==> src/rtl/fetch_seq_ctrl_if.sv <==
// Fetch sequencer bus interface: groups the i-MMU translate and icache read
// handshakes. The master modport is the sequencer side; slave is the MMU/icache side.
interface fetch_seq_ctrl_if #(
    parameter int XLEN = 32
);
    logic            mmu_req_o;
    logic [XLEN-1:0] mmu_vaddr_o;
    logic            mmu_hit_i;
    logic [XLEN-1:0] mmu_paddr_i;
    logic            mmu_fault_i;
    logic            icache_req_o;
    logic [XLEN-1:0] icache_addr_o;
    logic            icache_ack_i;

    modport master (
        output mmu_req_o,
        output mmu_vaddr_o,
        input  mmu_hit_i,
        input  mmu_paddr_i,
        input  mmu_fault_i,
        output icache_req_o,
        output icache_addr_o,
        input  icache_ack_i
    );

    modport slave (
        input  mmu_req_o,
        input  mmu_vaddr_o,
        output mmu_hit_i,
        output mmu_paddr_i,
        output mmu_fault_i,
        input  icache_req_o,
        input  icache_addr_o,
        output icache_ack_i
    );
endinterface

==> src/rtl/fetch_seq_ctrl.sv <==
// Instruction prefetch sequencer: owns the fetch address, runs one
// translate + icache read at a time and tracks prefetch FIFO occupancy.
// Optional build macro FETCH_SEQ_PERF_EN adds saturating drop/stall counters.
//
// state  | meaning
// -------+-------------------------------------------------------------
// IDLE   | no request; waits for fetch_en_i and FIFO space
// XLATE  | translation requested for the current fetch address
// REQ    | icache read of the latched physical address outstanding
// DRAIN  | redirected while reading; the pending ack is swallowed
// FAULT  | translation faulted; parked until a redirect
module fetch_seq_ctrl #(
    parameter int              XLEN       = 32,
    parameter int              FIFO_DEPTH = 2,
    parameter logic [XLEN-1:0] RESET_PC   = '0,
    localparam int             OCC_W      = $clog2(FIFO_DEPTH + 1)
) (
    input  logic                 clk,
    input  logic                 rst,
    input  logic                 fetch_en_i,
    input  logic                 redirect_i,
    input  logic [XLEN-1:0]      redirect_pc_i,
    input  logic                 pop_i,
    fetch_seq_ctrl_if.master     bus,
    output logic                 push_o,
    output logic [OCC_W-1:0]     occ_o,
    output logic                 fault_o,
    output logic                 busy_o
`ifdef FETCH_SEQ_PERF_EN
    ,
    output logic [31:0]          drop_cnt_o,
    output logic [31:0]          stall_cnt_o
`endif
);

    localparam logic [2:0] S_IDLE  = 3'd0;
    localparam logic [2:0] S_XLATE = 3'd1;
    localparam logic [2:0] S_REQ   = 3'd2;
    localparam logic [2:0] S_DRAIN = 3'd3;
    localparam logic [2:0] S_FAULT = 3'd4;

    localparam logic [XLEN-1:0]  RESET_ADDR = {RESET_PC[XLEN-1:2], 2'b00};
    localparam logic [OCC_W-1:0] DEPTH_C    = OCC_W'(FIFO_DEPTH);

    logic [2:0]       r_state;
    logic [2:0]       w_state_next;
    logic [XLEN-1:0]  r_fetch_addr;
    logic [XLEN-1:0]  w_fetch_addr_next;
    logic [XLEN-1:0]  r_paddr;
    logic [XLEN-1:0]  w_redirect_addr;
    logic [OCC_W-1:0] r_occ;
    logic [OCC_W-1:0] w_occ_next;
    logic             w_ack;
    logic             w_push;
    logic             w_pop_eff;
    logic             w_space;
    logic             w_drop;
    logic             w_unused_pc_lsbs;

    assign w_ack            = bus.icache_ack_i;
    assign w_redirect_addr  = {redirect_pc_i[XLEN-1:2], 2'b00};
    assign w_unused_pc_lsbs = ^redirect_pc_i[1:0];

    // A word is pushed only when a live read is acked; a coincident redirect makes it stale.
    assign w_push    = (r_state == S_REQ) && w_ack && !redirect_i;
    assign w_drop    = w_ack && ((r_state == S_DRAIN) || ((r_state == S_REQ) && redirect_i));
    assign w_pop_eff = pop_i && (r_occ != '0);
    assign w_space   = (w_occ_next < DEPTH_C);

    // Occupancy: push/pop net out, pops on empty are ignored, redirect empties the FIFO.
    always_comb begin
        w_occ_next = r_occ;
        if (redirect_i) begin
            w_occ_next = '0;
        end else if (w_push && !w_pop_eff) begin
            w_occ_next = r_occ + OCC_W'(1);
        end else if (!w_push && w_pop_eff) begin
            w_occ_next = r_occ - OCC_W'(1);
        end
    end

    // Fetch address: redirect reloads it aligned, each pushed word advances it (wrapping).
    always_comb begin
        w_fetch_addr_next = r_fetch_addr;
        if (redirect_i) begin
            w_fetch_addr_next = w_redirect_addr;
        end else if (w_push) begin
            w_fetch_addr_next = r_fetch_addr + XLEN'(4);
        end
    end

    // Next-state logic; redirect never abandons an outstanding icache request.
    always_comb begin
        w_state_next = r_state;
        case (r_state)
            S_IDLE: begin
                if (fetch_en_i && w_space && !redirect_i) begin
                    w_state_next = S_XLATE;
                end
            end
            S_XLATE: begin
                if (redirect_i) begin
                    w_state_next = S_IDLE;
                end else if (bus.mmu_fault_i) begin
                    w_state_next = S_FAULT;
                end else if (bus.mmu_hit_i) begin
                    w_state_next = S_REQ;
                end
            end
            S_REQ: begin
                if (redirect_i) begin
                    w_state_next = w_ack ? S_XLATE : S_DRAIN;
                end else if (w_ack) begin
                    w_state_next = (fetch_en_i && w_space) ? S_XLATE : S_IDLE;
                end
            end
            S_DRAIN: begin
                if (w_ack) begin
                    w_state_next = (redirect_i || fetch_en_i) ? S_XLATE : S_IDLE;
                end
            end
            S_FAULT: begin
                if (redirect_i) begin
                    w_state_next = S_IDLE;
                end
            end
            default: w_state_next = S_IDLE;
        endcase
    end

    // State, address, occupancy and translated-address registers.
    always_ff @(posedge clk or posedge rst) begin
        if (rst) begin
            r_state      <= S_IDLE;
            r_fetch_addr <= RESET_ADDR;
            r_occ        <= '0;
            r_paddr      <= '0;
        end else begin
            r_state      <= w_state_next;
            r_fetch_addr <= w_fetch_addr_next;
            r_occ        <= w_occ_next;
            if ((r_state == S_XLATE) && bus.mmu_hit_i && !bus.mmu_fault_i && !redirect_i) begin
                r_paddr <= bus.mmu_paddr_i;
            end
        end
    end

    assign bus.mmu_req_o     = (r_state == S_XLATE);
    assign bus.mmu_vaddr_o   = (r_state == S_XLATE) ? r_fetch_addr : '0;
    assign bus.icache_req_o  = (r_state == S_REQ) || (r_state == S_DRAIN);
    assign bus.icache_addr_o = r_paddr;
    assign push_o            = w_push;
    assign occ_o             = r_occ;
    assign fault_o           = (r_state == S_FAULT);
    assign busy_o            = (r_state != S_IDLE);

`ifdef FETCH_SEQ_PERF_EN
    logic [31:0] r_drop_cnt;
    logic [31:0] r_stall_cnt;

    // Saturating event counters; only reset clears them.
    always_ff @(posedge clk or posedge rst) begin
        if (rst) begin
            r_drop_cnt  <= '0;
            r_stall_cnt <= '0;
        end else begin
            if (w_drop && (r_drop_cnt != '1)) begin
                r_drop_cnt <= r_drop_cnt + 32'd1;
            end
            if (fetch_en_i && !w_space && (r_stall_cnt != '1)) begin
                r_stall_cnt <= r_stall_cnt + 32'd1;
            end
        end
    end

    assign drop_cnt_o  = r_drop_cnt;
    assign stall_cnt_o = r_stall_cnt;
`else
    logic w_unused_drop;
    assign w_unused_drop = w_drop;
`endif

endmodule

==> src/flat_wrapper.sv <==
// flat-port wrapper written by rule: the top's interface ports become plain ports
module fetch_seq_ctrl_flat 
#(
    parameter int              XLEN       = 32,
    parameter int              FIFO_DEPTH = 2,
    parameter logic [XLEN-1:0] RESET_PC   = '0,
    localparam int             OCC_W      = $clog2(FIFO_DEPTH + 1)
)
  (clk, rst, fetch_en_i, redirect_i, redirect_pc_i, pop_i, push_o, occ_o, fault_o, busy_o, bus_mmu_req_o, bus_mmu_vaddr_o, bus_mmu_hit_i, bus_mmu_paddr_i, bus_mmu_fault_i, bus_icache_req_o, bus_icache_addr_o, bus_icache_ack_i);
  fetch_seq_ctrl_if #(.XLEN(XLEN)) bus_i ();
  input  logic clk;
  input  logic rst;
  input  logic fetch_en_i;
  input  logic redirect_i;
  input  logic [XLEN-1:0] redirect_pc_i;
  input  logic pop_i;
  output logic push_o;
  output logic [OCC_W-1:0] occ_o;
  output logic fault_o;
  output logic busy_o;
  output wire logic [$bits(bus_i.mmu_req_o)-1:0] bus_mmu_req_o;
  output wire logic [$bits(bus_i.mmu_vaddr_o)-1:0] bus_mmu_vaddr_o;
  input wire logic [$bits(bus_i.mmu_hit_i)-1:0] bus_mmu_hit_i;
  input wire logic [$bits(bus_i.mmu_paddr_i)-1:0] bus_mmu_paddr_i;
  input wire logic [$bits(bus_i.mmu_fault_i)-1:0] bus_mmu_fault_i;
  output wire logic [$bits(bus_i.icache_req_o)-1:0] bus_icache_req_o;
  output wire logic [$bits(bus_i.icache_addr_o)-1:0] bus_icache_addr_o;
  input wire logic [$bits(bus_i.icache_ack_i)-1:0] bus_icache_ack_i;
  assign bus_mmu_req_o = bus_i.mmu_req_o;
  assign bus_mmu_vaddr_o = bus_i.mmu_vaddr_o;
  assign bus_i.mmu_hit_i = bus_mmu_hit_i;
  assign bus_i.mmu_paddr_i = bus_mmu_paddr_i;
  assign bus_i.mmu_fault_i = bus_mmu_fault_i;
  assign bus_icache_req_o = bus_i.icache_req_o;
  assign bus_icache_addr_o = bus_i.icache_addr_o;
  assign bus_i.icache_ack_i = bus_icache_ack_i;
  fetch_seq_ctrl #(.XLEN(XLEN), .FIFO_DEPTH(FIFO_DEPTH), .RESET_PC(RESET_PC)) u_core (.clk(clk), .rst(rst), .fetch_en_i(fetch_en_i), .redirect_i(redirect_i), .redirect_pc_i(redirect_pc_i), .pop_i(pop_i), .bus(bus_i), .push_o(push_o), .occ_o(occ_o), .fault_o(fault_o), .busy_o(busy_o));
endmodule
==> config.mk <==
export PLATFORM = asap7
export DESIGN_NAME = fetch_seq_ctrl_flat
export DESIGN_NICKNAME = d
export VERILOG_FILES = /design/src/rtl/fetch_seq_ctrl_if.sv /design/src/rtl/fetch_seq_ctrl.sv /design/src/flat_wrapper.sv
export SDC_FILE = /design/constraint.sdc
export NUM_CORES = 1
export LEC_CHECK = 0
export BUFFER_PORTS_ARGS = -buffer_cell BUFx2_ASAP7_75t_R
export CAP_MARGIN = 20
export CORE_MARGIN = 1
export CORE_UTILIZATION = 40
export CORNER = WC
export DETAILED_ROUTE_END_ITERATION = 10
export MAX_ROUTING_LAYER = M5
export PLACE_DENSITY = 0.76
export SLEW_MARGIN = 0
export SYNTH_ARGS = -nofsm -noshare
export SYNTH_HDL_FRONTEND = slang
export SYNTH_SLANG_ARGS = --single-unit
==> constraint.sdc <==
# times in ps, capacitances in fF
create_clock -name clk -period 530 [get_ports clk]
set_input_delay 53 -clock clk [delete_from_list [all_inputs] [get_ports clk]]
set_output_delay 53 -clock clk [all_outputs]
set_load 2 [all_outputs]
Word-level counts from Yosys, hierarchy flattened:

Cells that the tools add are included.

* multiplexer cells: 18
* equal/unequal tests: 9
* reduce and logical (&&, ||, !) cells: 21
* order comparisons: 1
* add/sub/neg operators: 3

Operator list (count)
* 2-to-1 mux 32 bit: 3
* adder 32 x 3 -> 32 bit, second input constant: 1
* 2-to-1 mux 3 bit: 8
* one-hot mux 3 bit (5 select lines): 1
* logical AND 1 bit: 10
* 2-to-1 mux 2 bit: 4
* == test 3 x 2 -> 1 bit, second input constant: 2
* AND reduction 5 bit: 1
* zero test 1 bit: 4
* != test 2 bit, second input constant: 2
* != test 4 x 2 -> 1 bit, second input constant: 1
* nonzero test 2 bit: 2
* == test 3 x 1 -> 1 bit, second input constant: 1
* == test 3 bit, second input constant: 1
* zero test 3 bit: 1
* != test 3 bit, second input constant: 1
* nonzero test 3 bit: 1
* adder 2 x 1 -> 2 bit, second input constant: 1
* logical OR 1 bit: 2
* less-than comparator 2 bit, second input constant: 1
* 2-to-1 mux 1 bit: 2
* != test 2 x 1 -> 1 bit, second input constant: 1
* subtractor 2 x 1 -> 2 bit, second input constant: 1

* word-level logic and storage cells: 56
* register bits: 69
* output and inout bits: 71
* bits of input ports: 72

Depth between registers and ports, before layout:

Gate-level depths: netlist of run 1.

* depth in word-level cells: 14
* gate-level depth with buffers: 8
* gate-level depth less buffers: 5

Least setup slack after synthesis of run 1:

No wires, ideal clock.

* path kind: reg-to-reg
* start: register u_core.r_fetch_addr[2]
* end: register u_core.r_fetch_addr[29]
* slack: 1.0 ps
* cell stages (with the launch flop): 7
* buffers on the path: 1
* data arrival time: 518.5 ps
* clock period less this slack: 529.0 ps
* cell sequence: DFFASRHQNx1 OR4x2 OR5x1 OR5x1 OR3x1 OA211x2 BUFx6f

* longest elaborated chain between the ends: 3

RTL lines
* from (decl): line fetch_seq_ctrl.sv:47 `logic [XLEN-1:0] r_fetch_addr;`
* from (signal assigned): line fetch_seq_ctrl.sv:140 `r_fetch_addr <= w_fetch_addr_next;`
* adder 32 x 3 -> 32 bit: line fetch_seq_ctrl.sv:88 `w_fetch_addr_next = r_fetch_addr + XLEN'(4);`
* 2-to-1 mux 32 bit: line fetch_seq_ctrl.sv:87 `end else if (w_push) begin`
* 2-to-1 mux 32 bit: line fetch_seq_ctrl.sv:85 `if (redirect_i) begin`

No other way between the ends. The select of a mux whose other input is x is not followed.
A chain may end at the register's enable or synchronous reset.

Worst setup path after layout of run 1:

* start: register u_core.r_state[2]
* end: output port bus_mmu_vaddr_o[10]

* longest elaborated chain between the ends: 2

RTL lines
* from (decl): line fetch_seq_ctrl.sv:45 `logic [2:0] r_state;`
* from (signal assigned): line fetch_seq_ctrl.sv:139 `r_state <= w_state_next;`
* == test 3 x 1 -> 1 bit: line fetch_seq_ctrl.sv:149 `assign bus.mmu_vaddr_o = (r_state == S_XLATE) ? r_fetch_addr : '0;`
* 2-to-1 mux 32 bit: line fetch_seq_ctrl.sv:149
* to (decl): line flat_wrapper.sv:22 `output wire logic [$bits(bus_i.mmu_vaddr_o)-1:0] bus_mmu_vaddr_o;`

No other way between the ends.

==> impl_metrics.toml, run 1 <==
[run_status]
outcome = "complete, no violations"

[sta]
period_needed_ps = 499
slew_violations = 0
setup_viol = 0
skew_ps = 5.90
post-route-period-util_pct = 94.1
tns_ps = 0
worst_pin_slew_ps = 228
rsz0062_at_grt = "no"
relSlewSlack_pct = 28.6
fmax_ghz = 2.00
hold_viol_final = 0

[clocking]
postCtsResizedCells = 0
clock_latency_ps = 91
htree_levels = 3
cts_num_sinks = 67
cts_buffer_depth = 2
clkTransAtPathRegs_ps = 34
cts_tree = "done"
cts-root-buf = "BUFx4"
cts-buffers-inserted = 9

[global_routing]
grt_overflow = 0
grt_pass1_vias = 4506
grt_usage_pct = 11.0
grt_max_degree = 41
grt_first_pass_wirelength_um = 2140

[power_and_ir_drop]
switchingPower_mw = 0.182
power_density_mw_per_mm2 = 6450
comb_power_share_pct = 45.5
internal-power_mw = 0.314
sequentialPowerShare_pct = 37.7
netSwitchingFraction_pct = 36.7
peakVddDrop_uv = 2530
power.share.clock_pct = 16.8
leakagePower_nw = 762

[drt]
wire_per_inst_um = 1.77
viasPerCell = 6.27
drtIter0Drc = 152
ant_nets = 0
drt_wl_total_um = 1350
post-route-drc-count = 0
drt_first_pass_iters = 3
num_vias = 4754

[synthesis]
syn_area_per_cell_um2 = 0.138
synth-seq-cells = 67
synthArstFlopShare_pct = 100
ys.flop_type = "DFFASRHQNx1"
yosys_warnings = 1
synthesis.area_um2 = 56.9
ys_types = 30
yosysSeqAreaShare_pct = 44.7
netlist_instances = 412

[placed_design]
dpl.hpwl_um = 965
port-buffer-count = 138
place_congestion = 0.648

[cells_and_area]
drive_gt1_share_pct = 47.5
final_nets = 739
final_core_util_pct = 55.9
area_growth_pct = 35.6
antennaDiodeCount = 0

[flow_run]
maxCapViolCount = 0

[die]
dieArea_um2 = 194
start_util_pct = 41.2
die_w_um = 13.9
fp.dieH_um = 13.9
fp-row-count = 43
core_um2 = 138
ioPinCount = 143

[hold_path]
hp-class = "in2async"

[setup_path]
required_ps = 477
worstPathArrival_ps = 446
critPathMaxStageDelay_ps = 96
rr_worst_depth = 5
r2r-start = "u_core.r_fetch_addr[5]"
path_cells = "INVx1 -> OR3x1 -> BUFx5 -> NOR2x1 -> BUFx2"
cpMaxStageDelayCell = "DFFASRHQNx1"
worstSetupEndpointType = "output port"
crit_type = "reg2out"
startpoint_type = "flip-flop"
crit_path_start = "u_core.r_state[2]"
crit_fanout = 32
## kinds of logic after synthesis
| family | share of synthesized area (%) |
|---|---|
| buffers and inverters | 7.69 |
| AND/OR/NAND/NOR | 26.6 |
| XOR/XNOR | 4.79 |
| other | 0.154 |
| flip-flops | 44.7 |
| AO/OA/AOI/OAI | 16.1 |
## per-stage QoR
step | hold slack, ps | power (mW) | setup WS (ps) | instances | cell area [µm²]
5_1_grt | 0.0109 | 0.517 | 14.3 | 758 | 77.1
6_report | 0.815 | 0.497 | 31.2 | 758 | 77.1
3_3_place_gp | 85.9 | 0.407 | 52.9 | 694 | 71.9
3_5_place_dp | 87.0 | 0.411 | 44.7 | 694 | 71.9
4_1_cts | 0.579 | 0.500 | 33.7 | 758 | 77.1
2_1_floorplan | 58.6 | 0.341 | 0.976 | 479 | 59.8
## placed cells by master (no fill, tap or decap), types with 18 or more instances in the layout
master         n
NAND2x1       41
BUFx2        204
AND2x2        18
NOR2x1        34
TIEHIx1       67
INVx1         43
AO21x1        20
DFFASRHQNx1   67
OA21x2        36
OR3x1         21
## final cells by class
| cell class | count | area, µm² |
|---|---|---|
| fillers | 694 | 60.8 |
| multi-input cells | 266 | 27.0 |
| flip-flops and latches | 67 | 25.4 |
| repair buffers | 209 | 15.4 |
| tie cells | 69 | 3.02 |
| well taps | 86 | 2.51 |
| inverters | 45 | 2.01 |
| clock buffers | 11 | 1.33 |
| clock inverters | 5 | 0.408 |
## final timing paths
| path | endpoint | slack, ps |
|---|---|---|
| min in group clk | u_core.r_fetch_addr[29] | 8 |
| setup / recovery | bus_mmu_vaddr_o[10] | 31 |
| hold / removal | u_core.bus.icache_addr_o[7] | 0.8 |
| max in group asynchronous | u_core.bus.icache_addr_o[3] | 367 |
| setup reg to reg | u_core.r_fetch_addr[29] | 40 |
| hold reg to reg | u_core.bus.icache_addr_o[5] | 103 |
## cell usage after synthesis (2+ instances only)
| master | instances | area (µm²) |
|---|---|---|
| AO32x1 | 2 | 0.233 |
| BUFx2 | 31 | 2.26 |
| OR4x2 | 3 | 0.350 |
| AO22x1 | 2 | 0.262 |
| OR4x1 | 15 | 1.53 |
| AND3x1 | 8 | 0.700 |
| DFFASRHQNx1 | 67 | 25.4 |
| OR3x1 | 21 | 1.84 |
| OAI21x1 | 15 | 1.75 |
| AO21x1 | 20 | 1.75 |
| NOR2x1 | 34 | 2.97 |
| INVx1 | 45 | 1.97 |
| OA211x2 | 5 | 0.583 |
| OR5x2 | 3 | 0.394 |
| NAND3x1 | 3 | 0.481 |
| AND2x2 | 18 | 1.57 |
| XNOR2x2 | 3 | 0.481 |
| OR5x1 | 7 | 0.816 |
| NAND2x1 | 41 | 3.59 |
| AOI21x1 | 3 | 0.350 |
| OR2x2 | 9 | 0.787 |
| OA21x2 | 36 | 3.67 |
| XOR2x2 | 14 | 2.25 |
## metal layers
layer	GRT usage (%)	vias up	wire length, µm
M1	-	1802	-
M2	19.9	2519	519
M3	16.4	366	624
M4	2.69	67	151
M5	2.46	0	50
M6	-	0	0
M7	-	-	0
## timing repair
item                                    in CTS  in global routing
endpoints found under the hold margin       46                  0
setup buffers                                2                  0
hold buffers                                46                  0
endpoints found under the setup margin      31                  0
## worst max-delay path: cells and delay by family (launching register included)
kind	cells	cell delay, ps
buffers and inverters	3	166
DFF	1	96
and+or+nand+nor	2	75
## state kept, by name, indices dropped and copies added, names as in the netlist
| signal | cells |
|---|---|
| u_core.r_state | 3 |
| u_core.r_fetch_addr | 30 |
| u_core.bus.icache_addr_o | 32 |
| u_core.occ_o | 2 |
## power groups by stage
| stage | combinational [mW] | clock [mW] | sequential, mW |
|---|---|---|---|
| 2_1_floorplan | 0.151 | 0 | 0.190 |
| 3_3_place_gp | 0.217 | 0 | 0.190 |
| 3_5_place_dp | 0.219 | 0 | 0.191 |
| 4_1_cts | 0.227 | 0.0853 | 0.187 |
| 5_1_grt | 0.238 | 0.0892 | 0.189 |
| 6_report | 0.226 | 0.0835 | 0.187 |
Power figures use the tool's default switching activity.
==> run 2: changes to the inputs <==
--- a/config.mk
+++ b/config.mk
@@ -5,6 +5,7 @@
 export SDC_FILE = /design/constraint.sdc
 export NUM_CORES = 1
 export LEC_CHECK = 0
+export ABC_AREA = 1
 export BUFFER_PORTS_ARGS = -buffer_cell BUFx2_ASAP7_75t_R
 export CAP_MARGIN = 20
 export CORE_MARGIN = 1
@@ -12,7 +13,7 @@
 export CORNER = WC
 export DETAILED_ROUTE_END_ITERATION = 10
 export MAX_ROUTING_LAYER = M5
-export PLACE_DENSITY = 0.76
+export PLACE_DENSITY = 0.75
 export SLEW_MARGIN = 0
 export SYNTH_ARGS = -nofsm -noshare
 export SYNTH_HDL_FRONTEND = slang
==> impl_metrics.toml, run 2 <==
[power_and_ir_drop]
netSwitchingFraction_pct = 39.9
switchingPower_mw = 0.231
power_density_mw_per_mm2 = 6900
internal-power_mw = 0.347
leakagePower_nw = 836
power.share.clock_pct = 14.3
comb_power_share_pct = 51.5
sequentialPowerShare_pct = 34.2
peakVddDrop_uv = 1600
power_mw = 0.579

[sta]
fmax_ghz = 2.03
relSlewSlack_pct = 25.7
slew_violations = 0
skew_ps = 5.94
rsz0062_at_grt = "no"
post-route-period-util_pct = 93.2
period_needed_ps = 494
setup_viol = 0
setup_ws_ps = 36.2
hold_viol_final = 0
tns_ps = 0
whs_ps = 10.4
worst_pin_slew_ps = 238

[die]
start_util_pct = 41.3
fp-row-count = 46
fp.dieH_um = 14.8
ioPinCount = 143
die_w_um = 14.8
dieArea_um2 = 218
core_um2 = 158

[global_routing]
top_usage_layer = "M2"
grt_max_degree = 50
grt_use_m3_pct = 16.4
grt_overflow = 0
grt_first_pass_wirelength_um = 2350
grt_usage_pct = 11.0
grt_pass1_vias = 4917
grt_util_m4_pct = 2.72
use_m2_pct = 19.2

[setup_path]
crit_type = "reg2out"
critPathBufInv = 3
worstPathArrival_ps = 441
cpLargestDelayFamily = "buffers and inverters"
path_cells = "INVx2 -> NAND3x2 -> NOR2x2 -> BUFx2 -> BUFx2"
required_ps = 477
crit_top_cell = "BUFx2"
worstSetupEndpointType = "output port"
crit_fanout = 10
cpMaxStageDelayCell = "DFFASRHQNx1"
critPathMaxStageDelay_ps = 131
startpoint_type = "flip-flop"

[clocking]
cts_buffer_depth = 2
clock_latency_ps = 92
clkTransAtPathRegs_ps = 33
cts_tree = "done"
htree_levels = 3
cts-root-buf = "BUFx4"
cts_num_sinks = 67
cts-buffers-inserted = 9

[cells_and_area]
antennaDiodeCount = 0
area_growth_pct = 29.1
multi_input_area_um2 = 32.4
layout_common_cells = "194 x BUFx2, 78 x INVx1, 67 x DFFASRHQNx1, 67 x TIEHIx1, 55 x NOR2x1"
layout_commonest_cell = "BUFx2"
drive_gt1_share_pct = 43.0
final_core_util_pct = 53.3
final_nets = 809
largest_reg_flops = 32
fillers = 801
regArea_um2 = 25.4

[synthesis]
synth-seq-cells = 67
yosys_warnings = 1
synthesis.area_um2 = 65.1
synthTopCellsByCount = "79 x INVx1, 67 x DFFASRHQNx1, 55 x NOR2x1, 47 x AO21x1, 44 x AND2x2"
synthAdderAreaFrac_pct = 0
synth.most_common_cell = "INVx1"
yosysSeqAreaShare_pct = 39.0
netlist_top_cells_area = "DFFASRHQNx1 39%, NOR2x1 7.4%, AO21x1 6.3%, AND2x2 5.9%, INVx1 5.3%"
synthArstFlopShare_pct = 100
yosys.area_share.simple_pct = 25.1
yosysTopAreaCellShare_pct = 39.0
synth_comb_area_leader = "simple AND/OR/NAND/NOR gates"
ys_types = 42
netlist_instances = 483
synth-compound-area-share_pct = 22.5
ys.flop_type = "DFFASRHQNx1"
syn_area_per_cell_um2 = 0.135
synthXorXnorAreaFrac_pct = 2.24
yosys.area.top_type = "DFFASRHQNx1"

[hold_path]
hp-class = "in2reg"

[run_status]
outcome = "complete, no violations"

[drt]
num_vias = 5101
drt_first_pass_iters = 3
drtIter0Drc = 93
post-route-drc-count = 0
wire_per_inst_um = 1.80
drt_wl_total_um = 1500
viasPerCell = 6.12
ant_nets = 0

[placed_design]
place_congestion = 0.638
port-buffer-count = 138
dp_slack_ps = 63.6
dpl.hpwl_um = 1120

[flow_run]
maxCapViolCount = 0
-- run 2: cell types whose count changed in the layout (fill, tap and decap cells not counted), sizes merged, moves of 19 or more --
cell / delta
OA21: -28
AO21: +34
AND2: +28
OR3: -19
NOR2: +27
INV: +41
-- run 2: final cells by class --
cell class,count,share of cell area (%)
timing repair buffer,198,17.6
inverter,88,4.86
clock inverter,3,0.278
tie,69,3.59
clock buffer,13,1.75
tap,92,3.19
sequential,67,30.2
multi-input combinational,304,38.5
-- run 2: metrics by stage --
step | cells | cell area [µm²]
3_3_place_gp | 766 | 78.4
2_1_floorplan | 550 | 68.0
4_1_cts | 830 | 83.6
3_5_place_dp | 766 | 78.4
6_report | 834 | 84.0
5_1_grt | 834 | 84.0
-- run 2: worst reg2reg max path, stage delays in order (launching register included) --
cell and delay [ps]:
DFFASRHQNx1 112, INVx2 29, AND3x4 77, AND2x4 57
AND3x4 78, BUFx6f 69, AO21x1 37
-- run 2: worst paths after layout --
check                                        startpoint                           end  slack [ps]  cells past startpoint
worst min register to register  u_core.r_fetch_addr[25]       u_core.r_fetch_addr[25]         107                      2
worst min-delay path                  redirect_pc_i[31]       u_core.r_fetch_addr[31]          10                      4
min in group asynchronous                           rst  u_core.bus.icache_addr_o[21]          18                      2
max in group asynchronous                           rst  u_core.bus.icache_addr_o[17]         355                      3
worst max register to register        u_core.r_state[0]  u_core.bus.icache_addr_o[25]          42                      6
worst max-delay path                  u_core.r_state[1]                        push_o          36                      5
-- run 2: power by group through the flow --
stage | Combinational, mW | Clock (mW) | Sequential, mW
6_report | 0.298 | 0.0830 | 0.198
5_1_grt | 0.314 | 0.0887 | 0.200
4_1_cts | 0.291 | 0.0847 | 0.202
3_5_place_dp | 0.287 | 0 | 0.205
3_3_place_gp | 0.284 | 0 | 0.204
2_1_floorplan | 0.219 | 0 | 0.198
-- run 2: what timing repair did --
| action | 4_1_cts | 5_1_grt |
|---|---|---|
| hold endpoints to repair | 49 | 1 |
| cloned | 0 | 0 |
| hold buffers | 49 | 1 |
| setup endpoints to repair | 30 | 16 |
| setup buffers | 0 | 3 |
| resized for setup | 0 | 0 |
-- run 2: cell families (layout without fill, tap and decap cells) --
logic type,after synthesis,in the layout
compound gates,133,133
xor+xnor,9,9
buf+inv,110,302
flops,67,67
other cells,2,69
simple gates,162,162
-- run 2: routing by layer --
metal	vias to the layer above	part of all wire [%]	wire length, µm
M1	1980	-	-
M2	2721	38	572
M3	327	46	694
M4	73	11	166
M5	0	4.7	70
M6	0	0	0
M7	-	0	0
==> run 3: changes to the inputs <==
--- a/config.mk
+++ b/config.mk
@@ -13,7 +13,7 @@
 export CORNER = WC
 export DETAILED_ROUTE_END_ITERATION = 10
 export MAX_ROUTING_LAYER = M5
-export PLACE_DENSITY = 0.75
+export PLACE_DENSITY = 0.68
 export SLEW_MARGIN = 0
 export SYNTH_ARGS = -nofsm -noshare
 export SYNTH_HDL_FRONTEND = slang
==> impl_metrics.toml, run 3 (synthesized netlist as in run 2, its figures left out) <==
[run_status]
outcome = "complete, no violations"

[setup_path]
path_cells = "BUFx3 -> INVx2 -> AND3x4 -> AND2x4 -> AND3x4 -> BUFx6f -> AO21x1"
crit_top_cell = "AND3x4"
required_ps = 593
crit_type = "reg2reg"
worstSetupEndpointType = "flip-flop"
cpMaxStageDelayCell = "DFFASRHQNx1"
critPathBufInv = 3
r2r_slack_ps = 38
worstPathArrival_ps = 555
cpLargestDelayFamily = "simple AND/OR/NAND/NOR gates"
startpoint_type = "flip-flop"
crit_fanout = 32
critPathMaxStageDelay_ps = 91

[power_and_ir_drop]
leakagePower_nw = 840
sequentialPowerShare_pct = 33.7
netSwitchingFraction_pct = 40.2
internal-power_mw = 0.347
power_density_mw_per_mm2 = 6900
power.share.clock_pct = 14.5
peakVddDrop_uv = 1910
comb_power_share_pct = 51.8
switchingPower_mw = 0.233

[placed_design]
place_area_um2 = 78.4
dpl.hpwl_um = 1100
place_congestion = 0.637
dp_slack_ps = 56.4
port-buffer-count = 138
dp.cells = 765

[die]
die_w_um = 14.8
core_um2 = 158
fp-row-count = 46
dieArea_um2 = 218
fp.dieH_um = 14.8
start_util_pct = 41.3
ioPinCount = 143

[sta]
worst_pin_slew_ps = 235
fmax_ghz = 2.03
slew_violations = 0
tns_ps = 0
post-route-period-util_pct = 92.9
setup_viol = 0
period_needed_ps = 492
relSlewSlack_pct = 26.7
skew_ps = 6.10
rsz0062_at_grt = "no"
hold_viol_final = 0
setup_ws_ps = 37.7

[hold_path]
hp-class = "in2reg"

[cells_and_area]
largest_reg_flops = 32
multi_input_area_um2 = 32.4
layout_commonest_cell = "BUFx2"
fillers = 861
drive_gt1_share_pct = 43.1
final_core_util_pct = 53.4
final_nets = 810
area_growth_pct = 29.4
antennaDiodeCount = 0
final_cells = 835
layout_common_cells = "192 x BUFx2, 78 x INVx1, 67 x DFFASRHQNx1, 67 x TIEHIx1, 55 x NOR2x1"
regArea_um2 = 25.4
final_cell_area_um2 = 84.2

[clocking]
cts-root-buf = "BUFx4"
cts_buffer_depth = 2
htree_levels = 3
clock_latency_ps = 92
cts-buffers-inserted = 9
clkTransAtPathRegs_ps = 35
cts_num_sinks = 67
cts_tree = "done"

[global_routing]
use_m2_pct = 19.0
grt_max_degree = 49
grt_util_m4_pct = 2.67
grt_use_m3_pct = 16.3
grt_pass1_vias = 4992
grt_first_pass_wirelength_um = 2370
top_usage_layer = "M2"
grt_usage_pct = 11.0
grt_overflow = 0

[drt]
num_vias = 5118
post-route-drc-count = 0
m2_length_um = 566
dr_wl_m3_um = 678
wire_per_inst_um = 1.78
viasPerCell = 6.13
ant_nets = 0
m4WireLength_um = 159
drtIter0Drc = 85
drt_wl_total_um = 1490
drt_first_pass_iters = 3

[flow_run]
maxCapViolCount = 0
==> run 3: changes by cell type in the layout (fill, tap and decap cells not counted), sizes merged <==
cell | previous run | this run
BUF | 211 | 210
INV | 91 | 93
==> run 3: path summary, 6_finish.rpt <==
kind | start | endpoint | cells after the start
worst max-delay path | u_core.r_state[0] | u_core.bus.icache_addr_o[23] | 7
min in group asynchronous | rst | u_core.bus.icache_addr_o[27] | 2
worst min register to register | u_core.r_fetch_addr[25] | u_core.r_fetch_addr[25] | 2
worst max register to register | u_core.r_state[0] | u_core.bus.icache_addr_o[23] | 7
worst min-delay path | redirect_pc_i[24] | u_core.r_fetch_addr[24] | 4
max in group asynchronous | rst | u_core.bus.icache_addr_o[13] | 3
==> run 3: final cells by class <==
type	instances	share of cell area (%)
Multi-Input combinational cell	304	38.5
Sequential cell	67	30.2
Timing Repair Buffer	199	17.7
Inverter	88	4.85
Tie cell	69	3.58
Tap cell	92	3.19
Clock buffer	11	1.58
Clock inverter	5	0.485
==> run 3: repair_timing <==
action                                  4_1_cts  5_1_grt
setup buffers                                 1        4
hold buffers                                 49        1
endpoints found under the setup margin       32       10
gates cloned                                  0        0
endpoints found under the hold margin        49        1
resized for setup                             2        0
==> run 3: power by group through the flow <==
stage	Sequential, mW	Combinational [mW]	Clock, mW
finish	0.196	0.301	0.0844
global placement	0.203	0.284	0
detailed placement	0.204	0.287	0
global route	0.199	0.317	0.0901
CTS	0.199	0.297	0.0859
floorplan	0.198	0.219	0
==> run 3: metal layers <==
layer	part of all wire (%)	up-vias
M1	-	1983
M2	38	2754
M3	46	302
M4	11	79
M5	5.4	0
M6	0	0
M7	0	-
==> run 3: worst reg2reg max path: stages (launching register included) <==
cell and delay, ps:
DFFASRHQNx1 91, BUFx3 44, INVx2 22, AND3x4 74
AND2x4 53, AND3x4 76, BUFx6f 63, AO21x1 42
==> run 3: per-stage QoR <==
stage	hold slack, ps	power [mW]
4_1_cts	0.619	0.582
3_3_place_gp	86.0	0.487
5_1_grt	2.42	0.606
6_report	9.25	0.581
3_5_place_dp	86.1	0.492
2_1_floorplan	55.4	0.418
